### src/rtl/axis_qm_pkg.sv
// axis_qm_pkg: shared types and default widths for the queue-manager egress stream.
package axis_qm_pkg;
    localparam int PORT_ID_W = 2;
    localparam int VLAN_ID_W = 12;
    localparam int DEF_NUM_PORTS = 3;
    localparam logic [VLAN_ID_W-1:0] VLAN_RESERVED = 12'hFFF;
    typedef struct packed {
        logic [PORT_ID_W-1:0] port_id;
        logic [VLAN_ID_W-1:0] vlan_id;
    } connection_addr_t;
    typedef enum logic [1:0] {PKT, BYTE, ERR, DROP} stat_sel_e;
    typedef enum logic {IDLE, IN_PKT} mon_state_e;
endpackage

### src/rtl/axis_skid_buffer.sv
// axis_skid_buffer: two-entry skid buffer, registered valid/data/ready, full throughput.
module axis_skid_buffer #(
    parameter int WIDTH = 8
) (
    input  logic             clk,
    input  logic             rst,
    input  logic             i_valid,
    output logic             o_ready,
    input  logic [WIDTH-1:0] i_data,
    output logic             o_valid,
    input  logic             i_ready,
    output logic [WIDTH-1:0] o_data
);
    logic             r_valid, r_skid_valid, r_ready;
    logic [WIDTH-1:0] r_data, r_skid_data;
    logic             w_in, w_out_ready, w_skid_nxt;
    assign w_in        = i_valid && r_ready;
    assign w_out_ready = i_ready || !r_valid;
    // ready is registered, so the skid entry absorbs the one beat in flight on a stall
    assign w_skid_nxt  = !w_out_ready && (r_skid_valid || w_in);
    assign o_ready     = r_ready;
    assign o_valid     = r_valid;
    assign o_data      = r_data;
    always_ff @(posedge clk) begin
        if (rst) begin
            r_valid      <= 1'b0;
            r_skid_valid <= 1'b0;
            r_ready      <= 1'b0;
            r_data       <= '0;
            r_skid_data  <= '0;
        end else begin
            r_ready      <= !w_skid_nxt;
            r_skid_valid <= w_skid_nxt;
            if (w_out_ready) begin
                r_valid <= r_skid_valid || w_in;
                if (r_skid_valid) r_data <= r_skid_data;
                else if (w_in) r_data <= i_data;
            end else if (w_in) begin
                r_skid_data <= i_data;
            end
        end
    end
endmodule

### src/rtl/axis_egress_stats_monitor.sv
// axis_egress_stats_monitor: forwards egress AXI-Stream, checks framing, keeps per-port counters.
// Optional AXIS_EGRESS_VLAN_DROP_EN drops packets whose first-beat vlan_id is reserved.
module axis_egress_stats_monitor import axis_qm_pkg::*; #(
    parameter int DATA_SIZE            = 32,
    parameter int NUM_OF_INGRESS_PORTS = DEF_NUM_PORTS,
    parameter int PORT_ID_WIDTH        = PORT_ID_W,
    parameter int VLAN_ID_WIDTH        = VLAN_ID_W,
    parameter int CNT_WIDTH            = 32
) (
    input  logic                                   clk,
    input  logic                                   rst,
    input  logic                                   s_axis_tvalid,
    output logic                                   s_axis_tready,
    input  logic [DATA_SIZE-1:0]                   s_axis_tdata,
    input  logic [DATA_SIZE/8-1:0]                 s_axis_tkeep,
    input  logic                                   s_axis_tlast,
    input  logic [PORT_ID_WIDTH+VLAN_ID_WIDTH-1:0] s_axis_tuser,
    output logic                                   m_axis_tvalid,
    input  logic                                   m_axis_tready,
    output logic [DATA_SIZE-1:0]                   m_axis_tdata,
    output logic [DATA_SIZE/8-1:0]                 m_axis_tkeep,
    output logic                                   m_axis_tlast,
    output logic [PORT_ID_WIDTH+VLAN_ID_WIDTH-1:0] m_axis_tuser,
    input  logic                                   stat_rd_en,
    input  logic [PORT_ID_WIDTH-1:0]               stat_rd_port,
    input  logic [1:0]                             stat_rd_sel,
    output logic [CNT_WIDTH-1:0]                   stat_rd_data,
    output logic                                   stat_rd_valid,
    input  logic                                   stat_clr
);
    localparam int KW = DATA_SIZE / 8;
    localparam int UW = PORT_ID_WIDTH + VLAN_ID_WIDTH;
    localparam int PW = UW + 1 + KW + DATA_SIZE;
    localparam logic [PORT_ID_WIDTH:0] NP = (PORT_ID_WIDTH + 1)'(NUM_OF_INGRESS_PORTS);

    function automatic logic [CNT_WIDTH-1:0] sat_add(input logic [CNT_WIDTH-1:0] a, input logic [CNT_WIDTH-1:0] b);
        logic [CNT_WIDTH:0] s;
        s = {1'b0, a} + {1'b0, b};
        return s[CNT_WIDTH] ? '1 : s[CNT_WIDTH-1:0];
    endfunction

    logic                 w_skid_in_valid;
    logic [PW-1:0]        w_m_payload;
    logic [CNT_WIDTH-1:0] w_drop [NUM_OF_INGRESS_PORTS];

`ifdef AXIS_EGRESS_VLAN_DROP_EN
    logic                 r_in_mid, r_in_drop;
    logic [PORT_ID_WIDTH-1:0] r_in_port, w_in_port;
    logic                 w_in_hs, w_drop_beat, w_drop_commit;
    logic [CNT_WIDTH-1:0] r_drop [NUM_OF_INGRESS_PORTS];
    // drop decision on the input side keeps dropped beats out of the skid entirely
    assign w_in_hs       = s_axis_tvalid && s_axis_tready;
    assign w_drop_beat   = r_in_mid ? r_in_drop : s_axis_tuser[VLAN_ID_WIDTH-1:0] == VLAN_ID_WIDTH'(VLAN_RESERVED);
    assign w_in_port     = r_in_mid ? r_in_port : s_axis_tuser[UW-1 -: PORT_ID_WIDTH];
    assign w_drop_commit = w_in_hs && s_axis_tlast && w_drop_beat && ({1'b0, w_in_port} < NP);
    assign w_skid_in_valid = s_axis_tvalid && !w_drop_beat;
    assign w_drop        = r_drop;
    always_ff @(posedge clk) begin
        if (rst) begin
            r_in_mid  <= 1'b0;
            r_in_drop <= 1'b0;
            r_in_port <= '0;
        end else if (w_in_hs) begin
            r_in_mid  <= !s_axis_tlast;
            r_in_drop <= w_drop_beat;
            r_in_port <= w_in_port;
        end
        for (int i = 0; i < NUM_OF_INGRESS_PORTS; i++)
            if (rst || stat_clr) r_drop[i] <= '0;
            else if (w_drop_commit && w_in_port == PORT_ID_WIDTH'(i)) r_drop[i] <= sat_add(r_drop[i], CNT_WIDTH'(1));
    end
`else
    assign w_skid_in_valid = s_axis_tvalid;
    assign w_drop          = '{default: '0};
`endif

    axis_skid_buffer #(.WIDTH(PW)) u_skid (
        .clk     (clk),
        .rst     (rst),
        .i_valid (w_skid_in_valid),
        .o_ready (s_axis_tready),
        .i_data  ({s_axis_tuser, s_axis_tlast, s_axis_tkeep, s_axis_tdata}),
        .o_valid (m_axis_tvalid),
        .i_ready (m_axis_tready),
        .o_data  (w_m_payload)
    );
    assign {m_axis_tuser, m_axis_tlast, m_axis_tkeep, m_axis_tdata} = w_m_payload;

    mon_state_e               r_state, w_state_nxt;
    logic [UW-1:0]            r_user;
    logic [CNT_WIDTH-1:0]     r_len, w_len;
    logic                     r_err, w_err, w_beat, w_first, w_commit, w_port_ok, w_contig;
    logic [PORT_ID_WIDTH-1:0] w_port;
    always_comb begin
        w_beat      = m_axis_tvalid && m_axis_tready;
        w_first     = r_state == IDLE;
        w_port      = w_first ? m_axis_tuser[UW-1 -: PORT_ID_WIDTH] : r_user[UW-1 -: PORT_ID_WIDTH];
        w_port_ok   = {1'b0, w_port} < NP;
        w_contig    = |m_axis_tkeep && ((m_axis_tkeep & (m_axis_tkeep + KW'(1))) == '0);
        w_len       = sat_add(w_first ? '0 : r_len, CNT_WIDTH'($countones(m_axis_tkeep)));
        w_err       = (!w_first && (r_err || m_axis_tuser != r_user)) || !w_port_ok ||
                      (m_axis_tlast ? !w_contig : !(&m_axis_tkeep));
        w_commit    = w_beat && m_axis_tlast && w_port_ok;
        w_state_nxt = !w_beat ? r_state : m_axis_tlast ? IDLE : IN_PKT;
    end
    always_ff @(posedge clk) begin
        if (rst) begin
            r_state <= IDLE;
            r_user  <= '0;
            r_len   <= '0;
            r_err   <= 1'b0;
        end else begin
            r_state <= w_state_nxt;
            if (w_beat && w_first) r_user <= m_axis_tuser;
            if (w_beat) begin
                r_len <= w_len;
                r_err <= w_err;
            end
        end
    end

    logic [CNT_WIDTH-1:0] r_pkt [NUM_OF_INGRESS_PORTS];
    logic [CNT_WIDTH-1:0] r_byte [NUM_OF_INGRESS_PORTS];
    logic [CNT_WIDTH-1:0] r_errc [NUM_OF_INGRESS_PORTS];
    always_ff @(posedge clk) begin
        for (int i = 0; i < NUM_OF_INGRESS_PORTS; i++) begin
            if (rst || stat_clr) begin
                r_pkt[i]  <= '0;
                r_byte[i] <= '0;
                r_errc[i] <= '0;
            end else if (w_commit && w_port == PORT_ID_WIDTH'(i)) begin
                if (w_err) r_errc[i] <= sat_add(r_errc[i], CNT_WIDTH'(1));
                else begin
                    r_pkt[i]  <= sat_add(r_pkt[i], CNT_WIDTH'(1));
                    r_byte[i] <= sat_add(r_byte[i], w_len);
                end
            end
        end
    end

    stat_sel_e            w_sel;
    logic [CNT_WIDTH-1:0] w_rd_mux, r_rd_data;
    logic                 r_rd_valid;
    always_comb begin
        w_sel    = stat_sel_e'(stat_rd_sel);
        w_rd_mux = '0;
        for (int i = 0; i < NUM_OF_INGRESS_PORTS; i++)
            if (stat_rd_port == PORT_ID_WIDTH'(i))
                w_rd_mux = w_sel == PKT ? r_pkt[i] : w_sel == BYTE ? r_byte[i] : w_sel == ERR ? r_errc[i] : w_drop[i];
    end
    always_ff @(posedge clk) begin
        if (rst) begin
            r_rd_data  <= '0;
            r_rd_valid <= 1'b0;
        end else begin
            r_rd_valid <= stat_rd_en;
            if (stat_rd_en) r_rd_data <= w_rd_mux;
        end
    end
    assign stat_rd_data  = r_rd_data;
    assign stat_rd_valid = r_rd_valid;
endmodule
### config.mk
export PLATFORM = ihp-sg13g2
export DESIGN_NAME = axis_egress_stats_monitor
export DESIGN_NICKNAME = d
export VERILOG_FILES = /design/src/rtl/axis_qm_pkg.sv /design/src/rtl/axis_skid_buffer.sv /design/src/rtl/axis_egress_stats_monitor.sv
export SDC_FILE = /design/constraint.sdc
export NUM_CORES = 1
export LEC_CHECK = 0
export BUFFER_PORTS_ARGS = -buffer_cell sg13g2_buf_2
export CAP_MARGIN = 20
export CORE_MARGIN = 18
export CORE_UTILIZATION = 34
export DETAILED_ROUTE_END_ITERATION = 8
export GPL_ROUTABILITY_DRIVEN = 0
export SYNTH_ARGS = -nofsm -noshare
export SYNTH_HDL_FRONTEND = slang
export SYNTH_SLANG_ARGS = --single-unit
### constraint.sdc
create_clock -name clk -period 5.2 [get_ports clk]
set_input_delay 0.52 -clock clk [delete_from_list [all_inputs] [get_ports clk]]
set_output_delay 0.52 -clock clk [all_outputs]
set_load 0.005 [all_outputs]
### ihp-sg13g2_excerpts/config.mk
# Excerpt of ihp-sg13g2/config.mk
# A value set with ?= is a default, which the design's own settings replace.
export DONT_USE_CELLS += \
sg13g2_lgcp_1 \
sg13g2_sighold \
sg13g2_slgcp_1 \
sg13g2_dfrbp_2
export MIN_ROUTING_LAYER    ?= Metal2
export MAX_ROUTING_LAYER    ?= Metal5
### ihp-sg13g2_excerpts/tech.lef
# Excerpt of ihp-sg13g2/lef/sg13g2_tech.lef
LAYER Metal1
  TYPE ROUTING ;
  DIRECTION HORIZONTAL ;
  PITCH 0.42 ;
  WIDTH 0.16 ;
END Metal1
LAYER Metal2
  TYPE ROUTING ;
  DIRECTION VERTICAL ;
  PITCH 0.48 ;
  WIDTH 0.20 ;
END Metal2
LAYER Metal3
  TYPE ROUTING ;
  DIRECTION HORIZONTAL ;
  PITCH 0.42 ;
  WIDTH 0.20 ;
END Metal3
LAYER Metal4
  TYPE ROUTING ;
  DIRECTION VERTICAL ;
  PITCH 0.48 ;
  WIDTH 0.20 ;
END Metal4
LAYER Metal5
  TYPE ROUTING ;
  DIRECTION HORIZONTAL ;
  PITCH 0.42 ;
  WIDTH 0.20 ;
END Metal5
# Excerpt of ihp-sg13g2/lef/sg13g2_stdcell.lef
SITE CoreSite
  CLASS CORE ;
  SIZE 0.48 BY 3.78 ;
END CoreSite
### ihp-sg13g2_excerpts/setRC.tcl
# Excerpt of ihp-sg13g2/setRC.tcl
# kohm/um and pF/um, for estimates until the routed wires are extracted.
set_layer_rc -layer Metal2 -resistance 2.53519E-03 -capacitance 1.69121E-04
set_layer_rc -layer Metal3 -resistance 1.54329E-03 -capacitance 1.82832E-04
set_layer_rc -layer Metal4 -resistance 6.31424E-04 -capacitance 1.66454E-04
set_layer_rc -layer Metal5 -resistance 6.84051E-04 -capacitance 8.57431E-05
set_wire_rc -signal -resistance 2.07259E-03 -capacitance 1.73072E-04
set_wire_rc -clock -resistance 2.48603E-03 -capacitance 1.44812E-04
### ihp-sg13g2_excerpts/cells.lib
/* An excerpt, not the whole library; the values are those that the flow read. Cells: for some kinds
   of gate, the type with the most total area after synthesis of run 1. It also covers part of the
   worst setup path after layout of run 1. Some of that path's arcs have their delay table, in full.
   Where several tables fit an arc's edges, the slowest sets its delay; tables that set no delay on
   this path are left out. The other tables are samples, cut to their first index points. Everything
   else is left out. */
/* ihp-sg13g2/lib/sg13g2_stdcell_typ_1p20V_25C.lib */
library (sg13g2_stdcell_typ_1p20V_25C) {
  delay_model : table_lookup;
  capacitive_load_unit (1,pf);
  leakage_power_unit : "1pW";
  time_unit : "1ns";
  voltage_unit : "1V";
  nom_temperature : 25;
  nom_voltage : 1.2;
  operating_conditions (sg13g2_stdcell_typ_1p20V_25C) {
    process : 1;
    temperature : 25;
    voltage : 1.2;
  }
  power_lut_template (POWER_7x7ds1) {
    variable_1 : input_transition_time;
    variable_2 : total_output_net_capacitance;
  }
  lu_table_template (TIMING_DELAY_7x7ds1) {
    variable_1 : input_net_transition;
    variable_2 : total_output_net_capacitance;
  }
  power_lut_template (passive_POWER_7x1ds1) {
    variable_1 : input_transition_time;
  }
  cell (sg13g2_a21oi_1) {
    area : 9.072;
    cell_leakage_power : 114.477;
    pin (Y) {
      direction : "output";
      function : "!((A1*A2)+B1)";
      internal_power () {
        related_pin : "B1";
        rise_power (POWER_7x7ds1) {
          index_1 ("0.0186, 0.0966");
          index_2 ("0.001, 0.0234");
          values ( \
            "0.00220478, 0.00264468", \
            "0.00214634, 0.00240001" \
          );
        }
      }
    }
    pin (A1) {
      direction : "input";
      capacitance : 0.00301392;
      rise_capacitance : 0.00298592;
      fall_capacitance : 0.00304192;
    }
    pin (A2) {
      direction : "input";
      capacitance : 0.00304949;
      rise_capacitance : 0.00309582;
      fall_capacitance : 0.00300316;
    }
    pin (B1) {
      direction : "input";
      capacitance : 0.00287829;
      rise_capacitance : 0.0029488;
      fall_capacitance : 0.00280779;
    }
  }
  cell (sg13g2_a221oi_1) {
    area : 14.5152;
    pin (Y) {
      direction : "output";
      function : "!((A1*A2)+(B1*B2)+C1)";
      timing () {
        related_pin : "A2";
        timing_sense : negative_unate;
        timing_type : combinational;
        when : "(A1 * B1 * !B2 * !C1)";
        cell_rise (TIMING_DELAY_7x7ds1) {
          index_1 ("0.0186, 0.0966, 0.174, 0.3294, 0.6408, 1.263, 2.5074");
          index_2 ("0.001, 0.0234, 0.039, 0.0648, 0.108, 0.18, 0.3");
          values ( \
            "0.118621, 0.318279, 0.455509, 0.682144, 1.06126, 1.69295, 2.74547", \
            "0.148888, 0.349803, 0.48724, 0.714417, 1.09371, 1.72585, 2.77782", \
            "0.16945, 0.373222, 0.510878, 0.738071, 1.11769, 1.74922, 2.80309", \
            "0.200227, 0.415539, 0.554807, 0.782205, 1.16219, 1.79458, 2.84683", \
            "0.241427, 0.486626, 0.633852, 0.867223, 1.24912, 1.88153, 2.93511", \
            "0.2868, 0.592015, 0.759565, 1.01333, 1.41199, 2.05194, 3.10514", \
            "0.339234, 0.742133, 0.949066, 1.24206, 1.68704, 2.36914, 3.44898" \
          );
        }
      }
    }
    pin (A1) {
      direction : "input";
      capacitance : 0.00296655;
      rise_capacitance : 0.00294125;
      fall_capacitance : 0.00299185;
    }
    pin (A2) {
      direction : "input";
      capacitance : 0.00300247;
      rise_capacitance : 0.00305076;
      fall_capacitance : 0.00295419;
    }
    pin (B1) {
      direction : "input";
      capacitance : 0.00292453;
      rise_capacitance : 0.00291621;
      fall_capacitance : 0.00293285;
    }
    pin (B2) {
      direction : "input";
      capacitance : 0.00302059;
      rise_capacitance : 0.00308525;
      fall_capacitance : 0.00295594;
    }
    pin (C1) {
      direction : "input";
      capacitance : 0.0028559;
      rise_capacitance : 0.00293337;
      fall_capacitance : 0.00277843;
    }
  }
  cell (sg13g2_dfrbpq_1) {
    area : 48.9888;
    cell_leakage_power : 510.516;
    pin (Q) {
      direction : "output";
      function : "IQ";
    }
    pin (CLK) {
      direction : "input";
      capacitance : 0.00276968;
      rise_capacitance : 0.00296935;
      fall_capacitance : 0.00253673;
      internal_power () {
        rise_power (passive_POWER_7x1ds1) {
          index_1 ("0.0186, 0.0966");
          values ( \
            "0.0110468, 0.0106605" \
          );
        }
      }
    }
    pin (D) {
      direction : "input";
      capacitance : 0.00141962;
      rise_capacitance : 0.00140953;
      fall_capacitance : 0.00142972;
    }
    pin (RESET_B) {
      direction : "input";
      capacitance : 0.00508666;
      rise_capacitance : 0.00509659;
      fall_capacitance : 0.00507838;
    }
    ff (IQ,IQN) {
      clear : "RESET_B'";
      clocked_on : "CLK";
      next_state : "D";
    }
  }
  cell (sg13g2_nand2_1) {
    area : 7.2576;
    cell_leakage_power : 81.2456;
    pin (Y) {
      direction : "output";
      function : "!(A*B)";
    }
    pin (A) {
      direction : "input";
      capacitance : 0.00288593;
      rise_capacitance : 0.00292764;
      fall_capacitance : 0.00284422;
    }
    pin (B) {
      direction : "input";
      capacitance : 0.00297812;
      rise_capacitance : 0.00309603;
      fall_capacitance : 0.0028602;
    }
  }
  cell (sg13g2_o21ai_1) {
    area : 9.072;
    cell_leakage_power : 126.64;
    pin (Y) {
      direction : "output";
      function : "!((A1+A2)*B1)";
      timing () {
        related_pin : "A2";
        timing_sense : negative_unate;
        timing_type : combinational;
        cell_rise (TIMING_DELAY_7x7ds1) {
          index_1 ("0.0186, 0.0966, 0.174, 0.3294, 0.6408, 1.263, 2.5074");
          index_2 ("0.001, 0.0234, 0.039, 0.0648, 0.108, 0.18, 0.3");
          values ( \
            "0.0584838, 0.216364, 0.323736, 0.501108, 0.797254, 1.29094, 2.11355", \
            "0.0878974, 0.251992, 0.359716, 0.537206, 0.834034, 1.32767, 2.1505", \
            "0.108542, 0.286795, 0.394957, 0.572486, 0.869307, 1.3633, 2.186", \
            "0.138326, 0.351492, 0.466028, 0.646014, 0.942668, 1.43697, 2.25916", \
            "0.182284, 0.454787, 0.590403, 0.787454, 1.09313, 1.58775, 2.4096", \
            "0.246029, 0.602823, 0.773941, 1.01491, 1.36082, 1.8818, 2.7062", \
            "0.341258, 0.812032, 1.03885, 1.34698, 1.78162, 2.39048, 3.28783" \
          );
        }
      }
    }
    pin (A1) {
      direction : "input";
      capacitance : 0.00337155;
      rise_capacitance : 0.00346418;
      fall_capacitance : 0.00327892;
    }
    pin (A2) {
      direction : "input";
      capacitance : 0.0033406;
      rise_capacitance : 0.00352754;
      fall_capacitance : 0.00315366;
    }
    pin (B1) {
      direction : "input";
      capacitance : 0.00320963;
      rise_capacitance : 0.00329962;
      fall_capacitance : 0.00311964;
    }
  }
}
# Yosys cells after proc, flatten, opt, wreduce, memory -nomap -nowiden
# Memories as Yosys holds them, arrays and structs flattened.
# Cells that the tools add are included.
totals:
  reg_bits: 186
  ram_bits: 288
  out_inout_bits: 86
  word_cells: 139
  n_memories: 3
mem_list:
  columns: ["memory", "depth", "width", "read_ports", "rd_ports_with_merged_regs", "write_ports", "line", "source"]
  rows:
  - ["r_byte", 3, 32, 3, 0, 3, "axis_egress_stats_monitor.sv:123", "logic [CNT_WIDTH-1:0] r_byte [NUM_OF_INGRESS_PORTS];"]
  - ["r_errc", 3, 32, 3, 0, 3, "axis_egress_stats_monitor.sv:124", "logic [CNT_WIDTH-1:0] r_errc [NUM_OF_INGRESS_PORTS];"]
  - ["r_pkt", 3, 32, 3, 0, 3, "axis_egress_stats_monitor.sv:122", "logic [CNT_WIDTH-1:0] r_pkt [NUM_OF_INGRESS_PORTS];"]
classes:
  add_sub_neg: 14
  magnitude_cmp: 1
  eq_ne: 7
  muxes: 59
  n_bitwise: 12
  reduce_logical: 32
ops:
  columns: ["operator", "n"]
  rows:
  - ["two-way mux 32 bit", 32]
  - ["adder 32 x 1 -> 33 bit, second input constant", 6]
  - ["two-way mux 51 bit", 2]
  - ["adder 32 x 32 -> 33 bit", 3]
  - ["adder 32 x 3 -> 33 bit", 1]
  - ["two-way mux 1 bit", 24]
  - ["inequality test 14 bit", 1]
  - ["logical AND 1 bit", 11]
  - ["OR 1 bit", 9]
  - ["== test 2 x 1 -> 1 bit, second input constant", 3]
  - ["== test 2 bit, second input constant", 3]
  - ["logical NOT 1 bit", 6]
  - ["logical NOT 2 bit", 3]
  - ["logical OR 1 bit", 6]
  - ["adder 1 x 1 -> 2 bit", 2]
  - ["adder 4 x 1 -> 4 bit, second input constant", 1]
  - ["AND 4 bit", 1]
  - ["logical NOT 4 bit", 1]
  - ["AND reduction 2 bit", 2]
  - ["AND reduction 4 bit", 1]
  - ["OR reduction 4 bit", 1]
  - ["adder 2 x 2 -> 3 bit", 1]
  - ["< comparator 2 bit, second input constant", 1]
  - ["two-way mux 2 bit", 1]
  - ["other kinds (2)", 3]

# Logic depth before layout (Yosys ltp)
# Gate-level depths: netlist of run 1.
logic_depth:
  word_depth: 12
  mapped_depth: 33
  mapped_depth_nobuf: 21

# Modules after synthesis
# A second synthesis of run 1 with hierarchy kept.
hier_totals:
  cells_unflattened: 4198
  hier_area_um2: 59829.9
modules_own_cells:
  columns: ["module", "n_inst", "cells_per_inst", "area_each_um2", "seq_area_each_um2"]
  rows:
  - ["axis_egress_stats_monitor", 1, 3660, 49279.1, 18076.9]
  - ["axis_skid_buffer", 1, 538, 10550.7, 5143.8]

# Worst setup path after synthesis of run 1
# OpenSTA, ideal clock, no wires.
synth_timing:
  path_kind: "flip-flop to flip-flop"
  from: "register u_skid.r_data[32] (netlist: u_skid.o_data[32])"
  to: "memory r_byte[0][20]"
  arrival_ns: 3.510
  setup_slack_ns: 1.556
  path_stages_with_launch: 32
  path_buffers: 10
  period_less_slack_ns: 3.644
  cell_sequence: "dfrbpq_1 buf_16 xor2_1 or3_1 buf_4 nand3_1 buf_8 xnor2_1 a221oi_1 or3_1 buf_4 a22oi_1 a21oi_2 or2_1 buf_4 o21ai_1 a221oi_1 buf_4 a21o_1 a21o_1 buf_4 nand4_1 nand3_1 a221oi_1 buf_2 a221oi_1 o21ai_1 o21ai_1 buf_8 nor2_2 buf_8 a221oi_1"
synth_rtl:
  columns: ["item", "line", "source"]
  rows:
  - ["start, declared", "axis_skid_buffer.sv:15", "logic [WIDTH-1:0] r_data, r_skid_data;"]
  - ["start signal, assigned", "axis_skid_buffer.sv:36", "if (r_skid_valid) r_data <= r_skid_data;"]
  - ["start signal, assigned", "axis_skid_buffer.sv:37", "else if (w_in) r_data <= i_data;"]
  - ["end, declared", "axis_egress_stats_monitor.sv:123", null]

# Cells and area after synthesis of run 1, for the excerpt's cell types
synth_cell_usage:
  columns: ["cell", "n", "total_area_um2"]
  rows:
  - ["dfrbpq_1", 474, 23220.7]
  - ["a21oi_1", 429, 3891.9]
  - ["nand2_1", 496, 3599.8]
  - ["o21ai_1", 396, 3592.5]
  - ["a221oi_1", 157, 2278.9]
  - ["other types (34)", 2258, 21137.8]
  - ["total", 4210, 57721.5]

# Worst setup path after layout of run 1, arc by arc
# With extracted wires. A load is pins plus wire; the timer also models wire resistance, so a delay can differ from the table's value at that load.
layout_launch:
  path_kind: "flip-flop to flip-flop"
  launch_clock_arrival_ns: 0.3293
layout_path_arcs:
  columns: ["cell", "pins", "edge_in_out", "input_wire_delay_ns", "input_slew_ns", "output_load_pF", "cell_delay_ns"]
  rows:
  - ["dfrbpq_1", "CLK->Q", "rise->rise", 0.0000, 0.0248, 0.0249, 0.2286]
  - ["buf_1", "A->X", "rise->rise", 0.0001, 0.1069, 0.0330, 0.1786]
  - ["xor2_1", "B->X", "rise->rise", 0.0005, 0.1402, 0.0137, 0.1924]
  - ["nand3b_1", "C->Y", "rise->fall", 0.0001, 0.1427, 0.0206, 0.2242]
  - ["nand4_1", "C->Y", "fall->rise", 0.0002, 0.1962, 0.0200, 0.1699]
  - ["nand4_1", "D->Y", "rise->fall", 0.0005, 0.1312, 0.0097, 0.1880]
  - ["buf_1", "A->X", "fall->fall", 0.0002, 0.1492, 0.0352, 0.1828]
  - ["o21ai_1", "A2->Y", "fall->rise", 0.0002, 0.1154, 0.0342, 0.3342]
  - ["nor2_1", "B->Y", "rise->fall", 0.0010, 0.3594, 0.0118, 0.1390]
  - ["xnor2_1", "B->Y", "fall->fall", 0.0001, 0.1044, 0.0077, 0.1341]
  - ["nor4_1", "C->Y", "fall->rise", 0.0000, 0.0823, 0.0081, 0.2025]
  - ["nor3_1", "C->Y", "rise->fall", 0.0001, 0.2043, 0.0068, 0.0891]
  - ["(+3 left out)", null, null, null, null, null, null]
  - ["a21o_1", "A2->X", "rise->rise", 0.0006, 0.0698, 0.0176, 0.1590]
  - ["a21o_1", "B1->X", "rise->rise", 0.0003, 0.0838, 0.0167, 0.1285]
  - ["a21oi_1", "A1->Y", "rise->fall", 0.0002, 0.0796, 0.0077, 0.0938]
  - ["nor4_2", "D->Y", "fall->rise", 0.0001, 0.0789, 0.0085, 0.1266]
  - ["a221oi_1", "A2->Y", "rise->fall", 0.0000, 0.1342, 0.0168, 0.1767]
  - ["a221oi_1", "A2->Y", "fall->rise", 0.0002, 0.1440, 0.0104, 0.2465]
  - ["o21ai_1", "A1->Y", "rise->fall", 0.0001, 0.1935, 0.0041, 0.1092]
  - ["o21ai_1", "B1->Y", "fall->rise", 0.0000, 0.0628, 0.0189, 0.1103]
  - ["buf_2", "A->X", "rise->rise", 0.0003, 0.2148, 0.0670, 0.2276]
  - ["buf_1", "A->X", "rise->rise", 0.0033, 0.1434, 0.0482, 0.2306]
  - ["o21ai_1", "A1->Y", "rise->fall", 0.0016, 0.2013, 0.0053, 0.1168]
  - ["a221oi_1", "A2->Y", "fall->rise", 0.0000, 0.0694, 0.0042, 0.1666]
layout_capture:
  arrival_ns: 4.9777
  t_required_ns: 5.3783
  setup_slack_ns: 0.4006

==> results.cfg, run 1 <==
[run_status]
status = complete, but fails checks
violations = fanout limit

[floorplanning]
floorplan.die.height_um = 448.0
design.die.area_um2 = 200700
initial_utilization = 0.3437
io-pin-count = 147
n_tap_cell = 0
core.rowCount = 108
coreArea_um2 = 167900
die-width_um = 448.0

[route]
metal3_wirelength_mm = 59.62
ant_nets = 0
route.detailed.drc = 0
wirelength_mm = 135.9
detailroute.wirelength.metal4_mm = 8.704
route.detailed.vias_per_inst = 6.395
detail_route.wl_per_cell_um = 28.97
dr_total_vias = 30000
initial_drt_pass_iterations = 5
drtIter0Drc = 2187
wl_metal2_mm = 67.41

[power]
vdd_drop_max_uv = 8451
p_int_mw = 7.408
leakage_power_nw = 6743
p_sw_mw = 1.440
seqPwrFrac = 0.568
cellPowerDensity_nw_per_um2 = 138.4
switching_share = 0.1626
combPwrFrac = 0.040
clock_share_of_power = 0.392

[synth]
synth.avg_cell_area_um2 = 13.71
post-synth-top-area-fraction = 0.4023
synth_area_leader_cell = sg13g2_dfrbpq_1
yosysSeqAreaShare = 0.4023
ys_seq_elements = 474
ys_types = 39
netlist_instances = 4210
synth.top_cells.by_area = sg13g2_dfrbpq_1 (40%), sg13g2_a21oi_1 (6.7%), sg13g2_nand2_1 (6.2%)
synth_warnings = 1
yosys.cell_count.top_type = sg13g2_nand2_1
mappedNetlistArea_um2 = 57730
ys.flop_type = sg13g2_dfrbpq_1
commonest_cells_in_the_netlist = sg13g2_nand2_1 (496), sg13g2_buf_1 (474), sg13g2_dfrbpq_1 (474)

[critical_path]
crit-reg2reg-launch = u_skid.o_data[34]
worst_ep_required_time_ns = 5.38
crit_arrival_ns = 4.98
timing.reg2reg.worst_path_depth = 26
timing.critical_path.to_type = flop
worst_r2r_endpoint = r_byte[0][5]
worstSetupStartpoint = u_skid.o_data[34]
timing.critical_path.from_type = flop
timing.setup.critical_path_class = reg -> reg
ff_to_ff_setup_slack_ns = 0.40
crit_path_max_fanout = 8

[global_route]
grt_antenna_before_repair = 0
grt_usage = 0.08535
pin_count_of_the_biggest_net_entering_global_routing = 17
grt-ovfl-total = 0
first_global_vias = 28900
grt_pass1_wl_mm = 203.4

[timing]
max_fanout_violation_count = 1
setup_violation_total_in_the_final_timing_report = 0
max_freq_mhz = 208.4
worst_slew_margin_rel = 0.6606
timing_worst_slew_pin_value_ns = 0.8510
totalNegativeSetupSlack_ns = 0
slew_viol_final = 0
finalWorstPathRequiredPeriod_ns = 4.799
grt_setup_unrepaired = false
worst_clock_skew_ns = 0.02703
finalHoldViolations = 0
final_min_period_over_clock_period = 0.9230

[final_layout]
number_of_antenna_diodes = 0
stdcell_count = 4691
finish.net_count = 4749
post_route_cells_drive_above_1_share = 0.05585
sequential_cell_area_um2 = 23220
layout.filler_cells = 10720
multi_input_area_um2 = 28870
layout-area-overhead-vs-synth_pct = 10.84

[run]
max-cap-violations = 0

[worst_hold_path]
whs_endpoint = u_skid.r_skid_data[36]
hold_path.class = reg -> reg
hold_path.startpoint = u_skid.r_skid_data[36]
min_path_cells = 2

[clock_network]
cts-htree-levels = 4
tritoncts_num_sinks = 474
cts_inserted_buffers = 77
cts_root_buffer = sg13g2_buf_16
cts_buffer_depth = 3
later_pin_clock_latency_in_the_skew_report_ns = 0.34
cts_tree = built
clk_transition_reported_paths_ns = 0.03
cts.hold.buffers_added = 0

[placement]
numPortBuffers = 146
placed_cells = 4601
post-dp-hpwl_mm = 109.6
## repair_timing
item,CTS,global route
setup buffers,0,8
gates resized for setup,0,3
endpoints found under the setup margin,0,49
## cell families after synthesis
kind of cell	Yosys count	synth area share
other	1	0.0001257
muxes	65	0.02043
buffers and inverters	725	0.09773
AOI/OAI and AO/OA	1125	0.1977
and+or+nand+nor	1713	0.2548
DFF	474	0.4023
xor gates and xnor gates	107	0.02691
## area by class of cell
type	instances	share of cell area
timing repair buffer	494	0.06048
multi-input combinational	3010	0.4512
clock buffer	82	0.05813
sequential	474	0.3629
tie	474	0.05376
inverter	157	0.01347
## layout by cell type (no fill, tap or decap), drive strengths merged, types with 54 or more instances in the layout
master  Yosys  layout
o21ai     396     396
nand2     497     497
a21oi     433     433
a221oi    157     157
inv       157     157
nor2b     132     132
and3       54      54
mux2       65      65
dfrbpq    474     474
tiehi       1     474
nand3     103     103
a22oi      95      95
nor3      155     155
xnor2      87      87
and2      204     204
buf       568     576
nor2      369     369
## sequential cells by signal (all words and copies together) (netlist names)
| register | count |
|---|---|
| u_skid.o_ready | 1 |
| r_user | 14 |
| u_skid.o_data | 51 |
| r_err | 1 |
| u_skid.r_skid_data | 51 |
| r_state | 1 |
| u_skid.o_valid | 1 |
| stat_rd_valid | 1 |
| u_skid.r_skid_valid | 1 |
| stat_rd_data | 32 |
| r_byte | 96 |
| r_len | 32 |
| r_errc | 96 |
| r_pkt | 96 |
## how the worst max path moves through the flow
stage,end,slack [ns],cells after the start
detailed placement,r_byte[1][10],0.35,26
floorplan,r_byte[0][20],1.56,31
finish,r_byte[0][5],0.40,26
global route,r_byte[0][5],0.002,26
global placement,r_byte[2][11],0.46,25
CTS,r_byte[1][10],0.31,26
## power by group through the flow
stage / clock, mW / combinational [mW] / sequential [mW]
finish: 3.47 / 0.353 / 5.03
global route: 3.65 / 0.395 / 5.03
CTS: 3.51 / 0.349 / 5.03
detailed placement: 0 / 0.347 / 5.07
global placement: 0 / 0.345 / 5.07
floorplan: 0 / 0.227 / 5.06
## metal layers
layer | share of wire | GRT usage | vias up
Metal1 | - | - | 15150
Metal2 | 0.50 | 0.2081 | 13840
Metal3 | 0.44 | 0.1357 | 992
Metal4 | 0.064 | 0.004753 | 14
Metal5 | 0.0012 | 0.0001174 | -
## critical path, cell delays in order, from the launching register on
cell and delay, ns:
sg13g2_dfrbpq_1 0.23, sg13g2_buf_1 0.18, sg13g2_xor2_1 0.19, sg13g2_nand3b_1 0.22, sg13g2_nand4_1 0.17, sg13g2_nand4_1 0.19, sg13g2_buf_1 0.18, sg13g2_o21ai_1 0.33
sg13g2_nor2_1 0.14, sg13g2_xnor2_1 0.13, sg13g2_nor4_1 0.20, sg13g2_nor3_1 0.09, sg13g2_and3_1 0.09, sg13g2_a221oi_1 0.22, sg13g2_buf_2 0.17, sg13g2_a21o_1 0.16
sg13g2_a21o_1 0.13, sg13g2_a21oi_1 0.09, sg13g2_nor4_2 0.13, sg13g2_a221oi_1 0.18, sg13g2_a221oi_1 0.25, sg13g2_o21ai_1 0.11, sg13g2_o21ai_1 0.11, sg13g2_buf_2 0.23
sg13g2_buf_1 0.23, sg13g2_o21ai_1 0.12, sg13g2_a221oi_1 0.17
## metrics by stage
stage / cell area (um2) / setup slack, ns / total power [mW] / hold slack (ns) / utilization
final: 63980 / 0.4006 / 8.854 / 0.2972 / 0.3810
after global routing: 63980 / 0.001831 / 9.080 / 0.2420 / 0.3810
after CTS: 63900 / 0.3139 / 8.887 / 0.2683 / 0.3805
after detailed placement: 60180 / 0.3490 / 5.417 / 0.2878 / 0.3584
after global placement: 60180 / 0.4595 / 5.413 / 0.2811 / 0.3584
after floorplan: 61160 / 1.556 / 5.287 / 0.2599 / -
(Power assumes the default switching activity.)
==> run 2: changes to the inputs <==
--- a/config.mk
+++ b/config.mk
@@ -5,6 +5,7 @@
 export SDC_FILE = /design/constraint.sdc
 export NUM_CORES = 1
 export LEC_CHECK = 0
+export ABC_AREA = 1
 export BUFFER_PORTS_ARGS = -buffer_cell sg13g2_buf_2
 export CAP_MARGIN = 20
 export CORE_MARGIN = 18
==> run 2 against run 1 <==
The run still ends with fanout limit unresolved. Register-to-register slack improved by 0.10 ns. Count of clock-buffer cells in the layout did not move. Critical path depth up 27. Cell area grew 0.15%. Combinational power fell by 5%. Clock power barely moved. Via count is 6.6% lower. Area after synthesis decreased by 3.1%. Critical path type unchanged. Critical endpoint is now r_byte[1][6]. Largest cell class unchanged.
==> results.cfg, run 2 <==
[power]
seqPwrFrac = 0.569
switching_share = 0.1645
combPwrFrac = 0.038
p_int_mw = 7.412
leakage_power_nw = 6520
vdd_drop_max_uv = 4186
clock_share_of_power = 0.394
p_sw_mw = 1.461
cellPowerDensity_nw_per_um2 = 138.6

[synth]
post_synthesis_compound_gate_area_fraction = 0.1732
netlist_instances = 4216
post_synth_mux_area_share = 0
synth.top_cells.by_area = sg13g2_dfrbpq_1 (42%), sg13g2_nand2_1 (10%), sg13g2_o21ai_1 (9.3%)
mappedNetlistArea_um2 = 55930
synth_area_leader_cell = sg13g2_dfrbpq_1
ys_types = 36
synth.avg_cell_area_um2 = 13.27
synth_warnings = 1
commonest_cells_in_the_netlist = sg13g2_nand2_1 (797), sg13g2_o21ai_1 (573), sg13g2_dfrbpq_1 (474)
yosysSeqAreaShare = 0.4152
post-synth-top-area-fraction = 0.4152
ys.flop_type = sg13g2_dfrbpq_1
post_synthesis_share_of_cell_area_spent_on_xor_and_xnor_gates = 0.05788
synth_comb_area_leader = simple AND/OR/NAND/NOR gates
ys_seq_elements = 474
yosys.area_share.simple = 0.2501
yosys.cell_count.top_type = sg13g2_nand2_1

[clock_network]
cts.hold.buffers_added = 0
cts_buffer_depth = 3
cts_tree = built
cts-htree-levels = 4
clk_transition_reported_paths_ns = 0.03
tritoncts_num_sinks = 474
later_pin_clock_latency_in_the_skew_report_ns = 0.33
cts_root_buffer = sg13g2_buf_16
cts_inserted_buffers = 77

[floorplanning]
design.die.area_um2 = 195000
core.rowCount = 107
coreArea_um2 = 163900
io-pin-count = 147
n_tap_cell = 0
initial_utilization = 0.3413
floorplan.die.height_um = 441.6
die-width_um = 441.6

[placement]
dp_worst_setup_slack_ns = 0.1341
post-dp-hpwl_mm = 102.3
numPortBuffers = 146

[final_layout]
top_regs = r_byte: 96 flops, r_errc: 96 flops, r_pkt: 96 flops
layout.filler_cells = 10490
finish.net_count = 5023
mostFrequentLayoutCell = sg13g2_nand2_1
layout_common_cells = sg13g2_nand2_1 (791), sg13g2_o21ai_1 (573), sg13g2_tiehi (474)
layout-area-overhead-vs-synth_pct = 14.58
number_of_antenna_diodes = 0
post_route_cells_drive_above_1_share = 0.1100

[route]
wirelength_mm = 126.4
route.detailed.drc = 0
drtIter0Drc = 1709
dr_total_vias = 28010
detail_route.wl_per_cell_um = 25.46
route.detailed.vias_per_inst = 5.642
ant_nets = 0
initial_drt_pass_iterations = 5

[worst_hold_path]
hold_path.startpoint = u_skid.r_skid_data[4]
hold_path.class = reg -> reg
whs_endpoint = u_skid.r_skid_data[4]
min_path_cells = 2

[timing]
slew_viol_final = 0
grt_setup_unrepaired = true
finalWorstSetupSlack_ns = 0.5022
max_freq_mhz = 212.9
timing.hold.ws_ns = 0.2832
setup_violation_total_in_the_final_timing_report = 0
timing_worst_slew_pin_value_ns = 0.7314
finalWorstPathRequiredPeriod_ns = 4.698
finalHoldViolations = 0
worst_slew_margin_rel = 0.7083
max_fanout_violation_count = 1
worst_clock_skew_ns = 0.01163
final_min_period_over_clock_period = 0.9034

[critical_path]
timing.reg2reg.worst_path_depth = 53
critical_path_buf_inv_count = 5
timing.critical_path.to_type = flop
crit-reg2reg-launch = r_len[0]
worst_r2r_endpoint = r_byte[1][6]
cp_common_cell = sg13g2_nand2_1
crit_arrival_ns = 4.91
max_stage_delay_ns = 0.23
cpLargestDelayFamily = simple AND/OR/NAND/NOR gates
timing.setup.critical_path_class = reg -> reg
critical_path.slowest_cell = sg13g2_nand4_1
timing.critical_path.from_type = flop
ff_to_ff_setup_slack_ns = 0.50
crit_path_max_fanout = 8
worst_ep_required_time_ns = 5.41

[global_route]
pin_count_of_the_biggest_net_entering_global_routing = 17
first_global_vias = 26980
grt_usage = 0.08260
grt_pass1_wl_mm = 189.5
grt-ovfl-total = 0
grt_antenna_before_repair = 0

[run_status]
status = complete, but fails checks
violations = fanout limit

[run]
max-cap-violations = 0
-- run 2: kinds of logic after synthesis --
family                 count (synthesis)
AND/OR/NAND/NOR                     1701
AO/OA/AOI/OAI                       1042
XOR/XNOR                             223
flip-flops                           474
other                                  1
buffers and inverters                775
-- run 2: area by class of cell --
class	instances	area, um2	area share
inverters	508	2892	0.04513
clock buffers	82	3720	0.05804
multi-input cells	2966	26990	0.4212
repair buffers	461	3814	0.05952
tie cells	474	3440	0.05368
flip-flops and latches	474	23220	0.3624
-- run 2: worst max-delay path by stage --
| stage | slack [ns] | end | cells after the start | from |
|---|---|---|---|---|
| finish | 0.50 | r_byte[1][6] | 53 | r_len[0] |
| global route | -0.02 | r_byte[1][6] | 56 | u_skid.o_data[32] |
| CTS | 0.13 | r_errc[1][14] | 40 | r_errc[1][0] |
| detailed placement | 0.13 | r_errc[1][14] | 40 | r_errc[1][0] |
| global placement | 0.30 | r_errc[1][12] | 40 | r_errc[1][0] |
| floorplan | 1.06 | r_byte[0][20] | 50 | r_state |
-- run 2: worst reg2reg max path: cells and delay by family (launching register included) --
| kind | cells | stage delay, ns |
|---|---|---|
| AOI/OAI and AO/OA | 1 | 0.04 |
| and+or+nand+nor | 46 | 3.69 |
| xor gates and xnor gates | 1 | 0.12 |
| buffers and inverters | 5 | 0.51 |
| DFF | 1 | 0.20 |
-- run 2: repair_timing --
action / CTS / global route
resized for setup: 0 / 44
setup buffers: 0 / 25
setup endpoints to repair: 0 / 188
hold endpoints to repair: 0 / 0
-- run 2: through the flow --
| stage | setup TNS [ns] | utilization | total power, mW | std cells | instance area (um2) |
|---|---|---|---|---|---|
| after floorplan | 0 | - | 5.289 | 4689 | 59360 |
| after global placement | 0 | 0.3661 | 5.413 | 4858 | 59990 |
| after detailed placement | 0 | 0.3661 | 5.416 | 4858 | 59990 |
| after CTS | 0 | 0.3888 | 8.906 | 4940 | 63710 |
| after global routing | -0.01952 | 0.3911 | 9.104 | 4965 | 64080 |
| final | 0 | 0.3911 | 8.879 | 4965 | 64080 |
-- run 2: layer usage --
| metal | GRT usage | vias up | wire length, um |
|---|---|---|---|
| Metal1 | - | 14840 | - |
| Metal2 | 0.1989 | 12410 | 63470 |
| Metal3 | 0.1362 | 751 | 57360 |
| Metal5 | 0.0001903 | - | 138 |
| Metal4 | 0.001026 | 10 | 5422 |
-- run 2: power by group through the flow --
| stage | combinational [mW] | sequential, mW | clock (mW) |
|---|---|---|---|
| 4_1_cts | 0.330 | 5.05 | 3.53 |
| 6_report | 0.334 | 5.05 | 3.50 |
| 5_1_grt | 0.378 | 5.05 | 3.67 |
| 3_3_place_gp | 0.326 | 5.09 | 0 |
| 3_5_place_dp | 0.328 | 5.09 | 0 |
| 2_1_floorplan | 0.212 | 5.08 | 0 |
==> run 3: changes to the inputs <==
--- a/config.mk
+++ b/config.mk
@@ -12,6 +12,7 @@
 export CORE_UTILIZATION = 34
 export DETAILED_ROUTE_END_ITERATION = 8
 export GPL_ROUTABILITY_DRIVEN = 0
+export MAX_ROUTING_LAYER = Metal4
 export SYNTH_ARGS = -nofsm -noshare
 export SYNTH_HDL_FRONTEND = slang
 export SYNTH_SLANG_ARGS = --single-unit
==> constraint.sdc (replaced) <==
create_clock -name clk -period 6.06 [get_ports clk]
set_input_delay 0.606 -clock clk [delete_from_list [all_inputs] [get_ports clk]]
set_output_delay 0.606 -clock clk [all_outputs]
set_load 0.005 [all_outputs]
==> run 3 against run 2 <==
The run still ends with fanout limit unresolved. Register-to-register slack gained 0.13 ns. Clock power shrank 15%. Global-route usage grew 3.2 points. First-iteration DRC count shrank 9.3%. Utilization shrank 0.28 points. Cell count shrank 0.52%. Count of clock-buffer cells in the layout is the same. Largest cell class unchanged.
==> results.cfg, run 3 (synthesis results as in run 2) <==
[worst_hold_path]
whs_endpoint = u_skid.r_skid_data[6]
hold_path.startpoint = u_skid.r_skid_data[6]
min_path_cells = 2
hold_path.class = reg -> reg

[route]
route.detailed.vias_per_inst = 5.640
initial_drt_pass_iterations = 5
wl_metal2_mm = 63.42
wirelength_mm = 126.2
ant_nets = 0
metal3_wirelength_mm = 57.41
detail_route.wl_per_cell_um = 25.54
drtIter0Drc = 1550
route.detailed.drc = 0
dr_total_vias = 27860
detailroute.wirelength.metal4_mm = 5.336

[timing]
finalWorstPathRequiredPeriod_ns = 5.426
slew_viol_final = 0
worst_slew_margin_rel = 0.6729
finalWorstSetupSlack_ns = 0.6345
worst_clock_skew_ns = 0.02781
max_fanout_violation_count = 1
totalNegativeSetupSlack_ns = 0
setup_violation_total_in_the_final_timing_report = 0
finalHoldViolations = 0
final_min_period_over_clock_period = 0.8953
timing_worst_slew_pin_value_ns = 0.8202
max_freq_mhz = 184.3
timing.hold.ws_ns = 0.2846

[clock_network]
cts_tree = built
later_pin_clock_latency_in_the_skew_report_ns = 0.35
cts-htree-levels = 4
tritoncts_num_sinks = 474
cts.hold.buffers_added = 0
cts_root_buffer = sg13g2_buf_16
cts_inserted_buffers = 77
cts_buffer_depth = 3
clk_transition_reported_paths_ns = 0.03

[critical_path]
critical_path_buf_inv_count = 4
worst_ep_required_time_ns = 6.25
cpLargestDelayFamily = simple AND/OR/NAND/NOR gates
ff_to_ff_setup_slack_ns = 0.63
crit_arrival_ns = 5.62
timing.critical_path.to_type = flop
timing.critical_path.from_type = flop
timing.setup.critical_path_class = reg -> reg
timing.reg2reg.worst_path_depth = 31
worst_r2r_endpoint = r_pkt[1][12]
max_stage_delay_ns = 0.44
timing.critical_path.depth = 31
cp_common_cell = sg13g2_nand2_1
crit_path_max_fanout = 8
critical_path.slowest_cell = sg13g2_nor2_1
crit-reg2reg-launch = r_pkt[1][0]

[placement]
dp_worst_setup_slack_ns = 0.5050
placed_cells = 4853
post-dp-hpwl_mm = 102.9
numPortBuffers = 146

[power]
leakage_power_nw = 6540
vdd_drop_max_uv = 6317
design_power_total_mw = 7.609
cellPowerDensity_nw_per_um2 = 119.6

[floorplanning]
floorplan.die.height_um = 441.6
core.rowCount = 107
initial_utilization = 0.3413
n_tap_cell = 0
io-pin-count = 147
design.die.area_um2 = 195000
die-width_um = 441.6
coreArea_um2 = 163900

[global_route]
grt-ovfl-total = 0
grt_pass1_wl_mm = 191.7
grt_antenna_before_repair = 0
pin_count_of_the_biggest_net_entering_global_routing = 17
grt_usage = 0.1148
first_global_vias = 27720

[final_layout]
mostFrequentLayoutCell = sg13g2_nand2_1
layout_common_cells = sg13g2_nand2_1 (797), sg13g2_o21ai_1 (573), sg13g2_dfrbpq_1 (474), sg13g2_tiehi (474), sg13g2_inv_1 (470)
number_of_antenna_diodes = 0
post_route_cells_drive_above_1_share = 0.1016
stdcell_count = 4939
top_regs = r_byte: 96 flops, r_errc: 96 flops, r_pkt: 96 flops
finish.net_count = 4997
layout-area-overhead-vs-synth_pct = 13.75
layout.filler_cells = 10480

[run_status]
status = complete, but fails checks
violations = fanout limit

[run]
max-cap-violations = 0
run 3: layout make-up:
class / instances / area, um2 / area share
Sequential cell: 474 / 23220 / 0.3650
Clock buffer: 82 / 3720 / 0.05847
Tie cell: 474 / 3440 / 0.05408
Multi-Input combinational cell: 2966 / 26910 / 0.4231
Timing Repair Buffer: 435 / 3429 / 0.05390
Inverter: 508 / 2892 / 0.04546
run 3: stage by stage:
stage | cell area, um2 | utilization
3_3_place_gp | 59860 | 0.3653
2_1_floorplan | 59360 | -
6_report | 63620 | 0.3882
4_1_cts | 63580 | 0.3880
3_5_place_dp | 59860 | 0.3653
5_1_grt | 63620 | 0.3882
run 3: power by group:
part	internal [mW]	total (mW)	switching, mW
Combinational	0.0894	0.286	0.196
Clock	1.97	2.99	1.02
Sequential	4.30	4.33	0.0265
Total	6.36	7.61	1.24
run 3: how the worst max path moves through the flow:
stage / end / from
2_1_floorplan: r_byte[0][20] / r_state
3_3_place_gp: r_byte[1][14] / r_state
3_5_place_dp: r_byte[1][17] / r_state
4_1_cts: r_byte[1][17] / r_state
5_1_grt: r_byte[1][17] / r_state
6_report: r_pkt[1][12] / r_pkt[1][0]
run 3: timing repair:
item,CTS,global route
setup buffers,0,4
gates resized for setup,0,1
setup endpoints to repair,0,71
run 3: worst reg2reg max path, delay by kind of cell (launching register included):
kind	cells	stage delay (ns)
DFF	1	0.23
buffers and inverters	4	0.53
AOI/OAI and AO/OA	2	0.17
and+or+nand+nor	25	4.38
run 3: layer usage:
layer   part of all wire  global-route usage  vias to the layer above
Metal2              0.50              0.1956                    12430
Metal3              0.46              0.1382                      640
Metal5                 0                   -                        -
Metal1                 -                   -                    14780
Metal4             0.042            0.004574                        0
